$ cat src/rtl/pipe_reg_skid_if.sv
// pipe_reg_skid_if: valid/ready handshake bundle between upstream, pipe_reg_skid and downstream.
interface pipe_reg_skid_if #(parameter int WIDTH = 24);
  logic [0:WIDTH-1] in_data;
  logic             in_valid;
  logic             in_ready;
  logic [0:WIDTH-1] out_data;
  logic             out_valid;
  logic             out_ready;
  logic [1:0]       count;
  modport master (output in_data, in_valid, out_ready, input in_ready, out_data, out_valid, count);
  modport slave (input in_data, in_valid, out_ready, output in_ready, out_data, out_valid, count);
endinterface

$ cat src/rtl/pipe_reg_skid.sv
// pipe_reg_skid: two-entry skid pipeline register with fully registered handshake outputs.
// Optional flush port enabled by PIPE_REG_FLUSH_EN.
module pipe_reg_skid #(parameter int WIDTH = 24) (
  input logic clk,
  input logic rst,
`ifdef PIPE_REG_FLUSH_EN
  input logic flush,
`endif
  pipe_reg_skid_if.slave bus
);
  typedef enum logic [1:0] {EMPTY, BUSY, FULL} state_t;
  state_t state, state_n;
  logic [0:WIDTH-1] main, main_n, skid, skid_n;
  logic ready, valid;
  logic [1:0] cnt;
  logic in_xfer, out_xfer;
  assign in_xfer = bus.in_valid & ready;
  assign out_xfer = valid & bus.out_ready;
  always_comb begin
    state_n = state;
    main_n = main;
    skid_n = skid;
    unique case (state)
      EMPTY: if (in_xfer) begin
        main_n = bus.in_data;
        state_n = BUSY;
      end
      BUSY: if (in_xfer && out_xfer) main_n = bus.in_data;
      else if (in_xfer) begin
        skid_n = bus.in_data;
        state_n = FULL;
      end
      else if (out_xfer) state_n = EMPTY;
      FULL: if (out_xfer) begin
        main_n = skid;
        state_n = BUSY;
      end
      default: state_n = EMPTY;
    endcase
`ifdef PIPE_REG_FLUSH_EN
    if (flush) begin
      state_n = EMPTY;
      main_n = main;
      skid_n = skid;
    end
`endif
  end
  // handshake flags are registered from the next state so no input reaches them combinationally
  always_ff @(posedge clk) begin
    if (!rst) begin
      state <= EMPTY;
      main <= '0;
      skid <= '0;
      ready <= 1'b1;
      valid <= 1'b0;
      cnt <= 2'd0;
    end else begin
      state <= state_n;
      main <= main_n;
      skid <= skid_n;
      ready <= state_n != FULL;
      valid <= state_n != EMPTY;
      cnt <= state_n == FULL ? 2'd2 : state_n == BUSY ? 2'd1 : 2'd0;
    end
  end
  assign bus.in_ready = ready;
  assign bus.out_valid = valid;
  assign bus.out_data = main;
  assign bus.count = cnt;
endmodule

$ cat src/flat_wrapper.sv
// flat-port wrapper written by rule: the top's interface ports become plain ports
module pipe_reg_skid_flat 
#(parameter int WIDTH = 24)
  (clk, rst, bus_in_data, bus_in_valid, bus_out_ready, bus_in_ready, bus_out_data, bus_out_valid, bus_count);
  pipe_reg_skid_if #(.WIDTH(WIDTH)) bus_i ();
  input logic clk;
  input logic rst;
  input wire logic [$bits(bus_i.in_data)-1:0] bus_in_data;
  input wire logic [$bits(bus_i.in_valid)-1:0] bus_in_valid;
  input wire logic [$bits(bus_i.out_ready)-1:0] bus_out_ready;
  output wire logic [$bits(bus_i.in_ready)-1:0] bus_in_ready;
  output wire logic [$bits(bus_i.out_data)-1:0] bus_out_data;
  output wire logic [$bits(bus_i.out_valid)-1:0] bus_out_valid;
  output wire logic [$bits(bus_i.count)-1:0] bus_count;
  assign bus_i.in_data = bus_in_data;
  assign bus_i.in_valid = bus_in_valid;
  assign bus_i.out_ready = bus_out_ready;
  assign bus_in_ready = bus_i.in_ready;
  assign bus_out_data = bus_i.out_data;
  assign bus_out_valid = bus_i.out_valid;
  assign bus_count = bus_i.count;
  pipe_reg_skid #(.WIDTH(WIDTH)) u_core (.clk(clk), .rst(rst), .bus(bus_i));
endmodule
$ cat config.mk
export PLATFORM = asap7
export DESIGN_NAME = pipe_reg_skid_flat
export DESIGN_NICKNAME = d
export VERILOG_FILES = /design/src/rtl/pipe_reg_skid_if.sv /design/src/rtl/pipe_reg_skid.sv /design/src/flat_wrapper.sv
export SDC_FILE = /design/constraint.sdc
export NUM_CORES = 1
export LEC_CHECK = 0
export BUFFER_PORTS_ARGS = -buffer_cell BUFx2_ASAP7_75t_R
export CAP_MARGIN = 20
export CORE_MARGIN = 1
export CORE_UTILIZATION = 35
export CORNER = BC
export DETAILED_ROUTE_END_ITERATION = 7
export MAX_ROUTING_LAYER = M5
export SETUP_SLACK_MARGIN = 50.0
export SLEW_MARGIN = 20
export SYNTH_ARGS = -nofsm -noshare
export SYNTH_HDL_FRONTEND = slang
export SYNTH_SLANG_ARGS = --single-unit
export TNS_END_PERCENT = 30
$ cat constraint.sdc
# times in ps, capacitances in fF
create_clock -name clk -period 250 [get_ports clk]
set_clock_uncertainty 15 [all_clocks]
set_input_delay 25 -clock clk [delete_from_list [all_inputs] [get_ports clk]]
set_output_delay 25 -clock clk [all_outputs]
set_load 1 [all_outputs]
==> PnR_summary.wiki <==
{| class="wikitable"
! Metric !! Value
|-
| Run status || finished clean
|-
| Slew at the pin closest to its max-slew limit || just over 70 ps
|-
| RR Startpoint || u_core.bus.count[1]
|-
| Cell variety after synth || 18
|-
| Overall die width || between 10 and 15 µm
|-
| Commonest cells in the netlist || 73 x OA211x2, 55 x AO21x1, 53 x DFFHQNx1, 53 x INVx1, 28 x AND2x2
|-
| CTS sink cnt || 53
|-
| Die ar. || ~160 µm²
|-
| Number of routed nets with antenna violations || 0
|-
| Slew Viols, Final || 0
|-
| Layout Nets || roughly 450
|-
| Maximum net fanout on the critical path || 28
|-
| M4 Routed Length || roughly 47 µm
|-
| Number of H-tree levels || 2
|-
| M3 wire length || about 420 µm
|-
| CP startpoint kind || register
|-
| Static leakage power || 31.4 nW
|-
| Part of the power in the clock network || between 20% and 30%
|-
| Ys flop type || DFFHQNx1
|-
| Routed WL || 867 µm
|-
| Top delay family on crit path || buffers and inverters
|-
| Mapped Cells || 333
|-
| Number of failing setup endpoints in the final timing report || 0
|-
| M3 usage in global routing || about 13%
|-
| Dpl hpwl || 530 µm
|-
| Final hold vios || 0
|-
| Worst setup path start || u_core.bus.count[1]
|-
| Worst path required time || between 200 and 300 ps
|-
| Final routed wire length divided by cell count || between 1.5 and 2 µm
|-
| Post-synth top area share || around two fifths
|-
| Fraction of power consumed by sequential logic || a little under half
|-
| Kind of capture point of the worst setup path || register
|-
| Shortest clock period the worst path allows after layout || between 150 and 200 ps
|-
| Path category of the worst min-delay check || in2reg
|-
| Setup repair after global routing missed its margin || false
|-
| Count of input and output buffers || between 50 and 60
|-
| Number of CTS-inserted buffers || 5
|-
| Async SR Flop Fraction || 0%
|-
| Total placed cells including tap cells || between 400 and 500
|-
| Gr usage total || 8.64%
|-
| Area after DPL || between 40 and 50 µm²
|-
| Cell-internal power || a little under 0.0006 W
|-
| ANT cells || 0
|-
| Synthesis-to-finish area growth || 22.5%
|-
| M2 Resource Use GR || between 10% and 20%
|-
| Vias in the first global route || ~3100
|-
| Number of buffers on the longest clock path || 2
|-
| Worst Min Path Start || bus_in_valid
|-
| Cell Pwr Density || approximately 17000 mW/mm²
|-
| Combinational group share of total power || between 30 and 40%
|-
| Final-layout worst hold slack || between 2 and 3 ps
|-
| Core Footprint || 112 µm²
|-
| Mean cell area of the mapped netlist || between 0.1 and 0.15 µm²
|-
| Synth area leader || DFFHQNx1
|-
| Drt pass-1 iters || 3
|-
| Length in cells of the worst reg-to-reg path || 6
|-
| Highest-delay cell along the critical path || DFFHQNx1
|-
| Final instance area || approximately 49 µm²
|-
| Maximum VDD drop || ~0.004 V
|-
| Overflow left after global routing || 0
|-
| Crit path kind || reg2reg
|-
| Clock transition at path regs || approximately 22 ps
|-
| Count of yosys warnings during synthesis || 1
|-
| DR vias/cell || about 6.3
|-
| Worst path bufs/invs || 3
|-
| Highest clock rate || approximately 5.2 GHz
|-
| Share of the cycle needed by the critical path after routing || 76.9%
|-
| Effective utilization at floorplan || 35.7%
|-
| Netlist Area Pre-Place || about 40 µm²
|-
| Clock tree from TritonCTS || done
|-
| Clk Tree Root Cell || BUFx4
|-
| Number of cells on the critical path || 6
|-
| Hold-critical path depth || 4
|-
| Share of layout cells above drive strength 1 || ~59%
|-
| Worst stage delay on the critical path || roughly 44 ps
|-
| Most repeated cell in the gate-level netlist after synthesis || OA211x2
|-
| Crit path arrival time || ~210 ps
|-
| Post-route DRC || 0
|-
| #FFs+latches synth || 53
|-
| Number of standard-cell rows in the floorplan || 39
|-
| Filler-free cell count of the finished design || 500
|-
| Final sum of negative setup slack || 0 ps
|-
| Clock Latency Late Sink || around 44 ps
|-
| GR Util M4 || between 1 and 1.5%
|-
| Most Used Layer, Global Route || M2
|-
| Psw || approximately 0.00024 W
|-
| Global-route wire length before repair || 1.43 mm
|-
| Worst-case headroom to the max-slew limit || between 70% and 80%
|-
| Most Frequent Cell on Critical Path || BUFx4f
|-
| Largest net degree at the start of global routing || 78
|-
| Number of DRC violations after detailed-routing iteration 0 || 90
|-
| Number of top-level design ports || 56
|-
| Cell-by-cell trace of the critical path || INVx1 > BUFx4f > NAND2x1 > BUFx4f > OA211x2 > AO21x2
|-
| Height of the chip || ~13 µm
|-
| Sequential share of the synthesized area || about 39%
|-
| Total number of vias || between 3000 and 4000
|-
| Cell types with the largest area share after synthesis || DFFHQNx1 39%, OA211x2 21%, AO21x1 12%
|-
| Routability congestion estimate from global placement || ~0.54
|-
| Fill count || 642
|-
| Total routed wire length on the M2 layer || 372 µm
|-
| Synthesized net count || 361
|-
| Max cap viols || 0
|-
| Switching part of the total || between 20% and 30%
|}
==> metrics by stage <==
step / util [%] / setup WS, ps / total power (W)
2_1_floorplan: - / 68.1 / 0.000609
3_3_place_gp: 39.6 / 43.4 / 0.000651
3_5_place_dp: 39.6 / 40.9 / 0.000652
4_1_cts: 43.6 / 51.4 / 0.000825
5_1_grt: 43.7 / 51.2 / 0.000847
6_report: 43.7 / 57.6 / 0.000821
==> state kept, by name (all words and copies together), names as in the netlist <==
signal	flops
u_core.bus.out_data	24
u_core.skid	24
u_core.bus.count	2
u_core.bus.in_ready	1
u_core.bus.out_valid	1
u_core.state	1
==> kinds of logic (layout without fill, tap and decap cells) <==
group                  after synthesis  after routing  synth area share, %
and+or+nand+nor                     36             36                 7.99
AOI/OAI and AO/OA                  155            156                 40.3
DFF                                 53             53                 38.7
buffers and inverters               89            177                 13.0
==> final cells by class <==
cell class	instances	area, µm²	share of cell area (%)
clock buffer	8	0.729	1.49
tap	78	2.27	4.65
timing repair buffer	114	8.63	17.6
sequential	53	15.5	31.6
inverter	55	2.45	5.00
multi-input combinational	192	19.4	39.7
==> worst register-to-register path, stage delays in order (launching register included) <==
cell	delay, ps
DFFHQNx1	44
INVx1	12
BUFx4f	27
NAND2x1	19
BUFx4f	26
OA211x2	27
AO21x2	15
==> worst paths after layout <==
kind | endpoint | slack, ps
min | u_core.state[0] | 3
max | u_core.bus.out_data[12] | 58
max reg2reg | u_core.bus.out_data[12] | 58
min reg2reg | u_core.bus.in_ready | 44
==> routing by layer <==
metal,up-vias,share of wire [%]
M1,1322,-
M6,0,0
M3,126,48
M4,30,5.4
M5,0,3.2
M2,1683,43
M7,-,0
==> cell usage in the layout, fill, tap and decap left out, drive strengths merged <==
cell type	synthesis	final
AND2	28	28
AND3	2	2
AND4	1	1
BUF	34	122
INV	55	55
OA211	73	73
OAI21	2	3
AO21	75	75
OR4	1	1
NAND2	3	3
OA21	5	5
OR3	1	1
DFFHQN	53	53
==> power by group through the flow <==
stage / logic [W] / registers (W) / clock network [W]
CTS: 0.000271 / 0.000388 / 0.000166
floorplan: 0.000209 / 0.000400 / 0
finish: 0.000269 / 0.000387 / 0.000164
detailed placement: 0.000251 / 0.000401 / 0
global placement: 0.000250 / 0.000401 / 0
global route: 0.000284 / 0.000389 / 0.000174
==> what timing repair did <==
item | in CTS | in global routing
pin swaps | 0 | 0
gates resized for setup | 2 | 0
setup buffers | 0 | 1
endpoints found under the hold margin | 25 | 0
setup endpoints to repair | 25 | 25
cloned | 1 | 0
hold buffers | 49 | 0
Note: power is estimated with default switching activity, not from simulation.
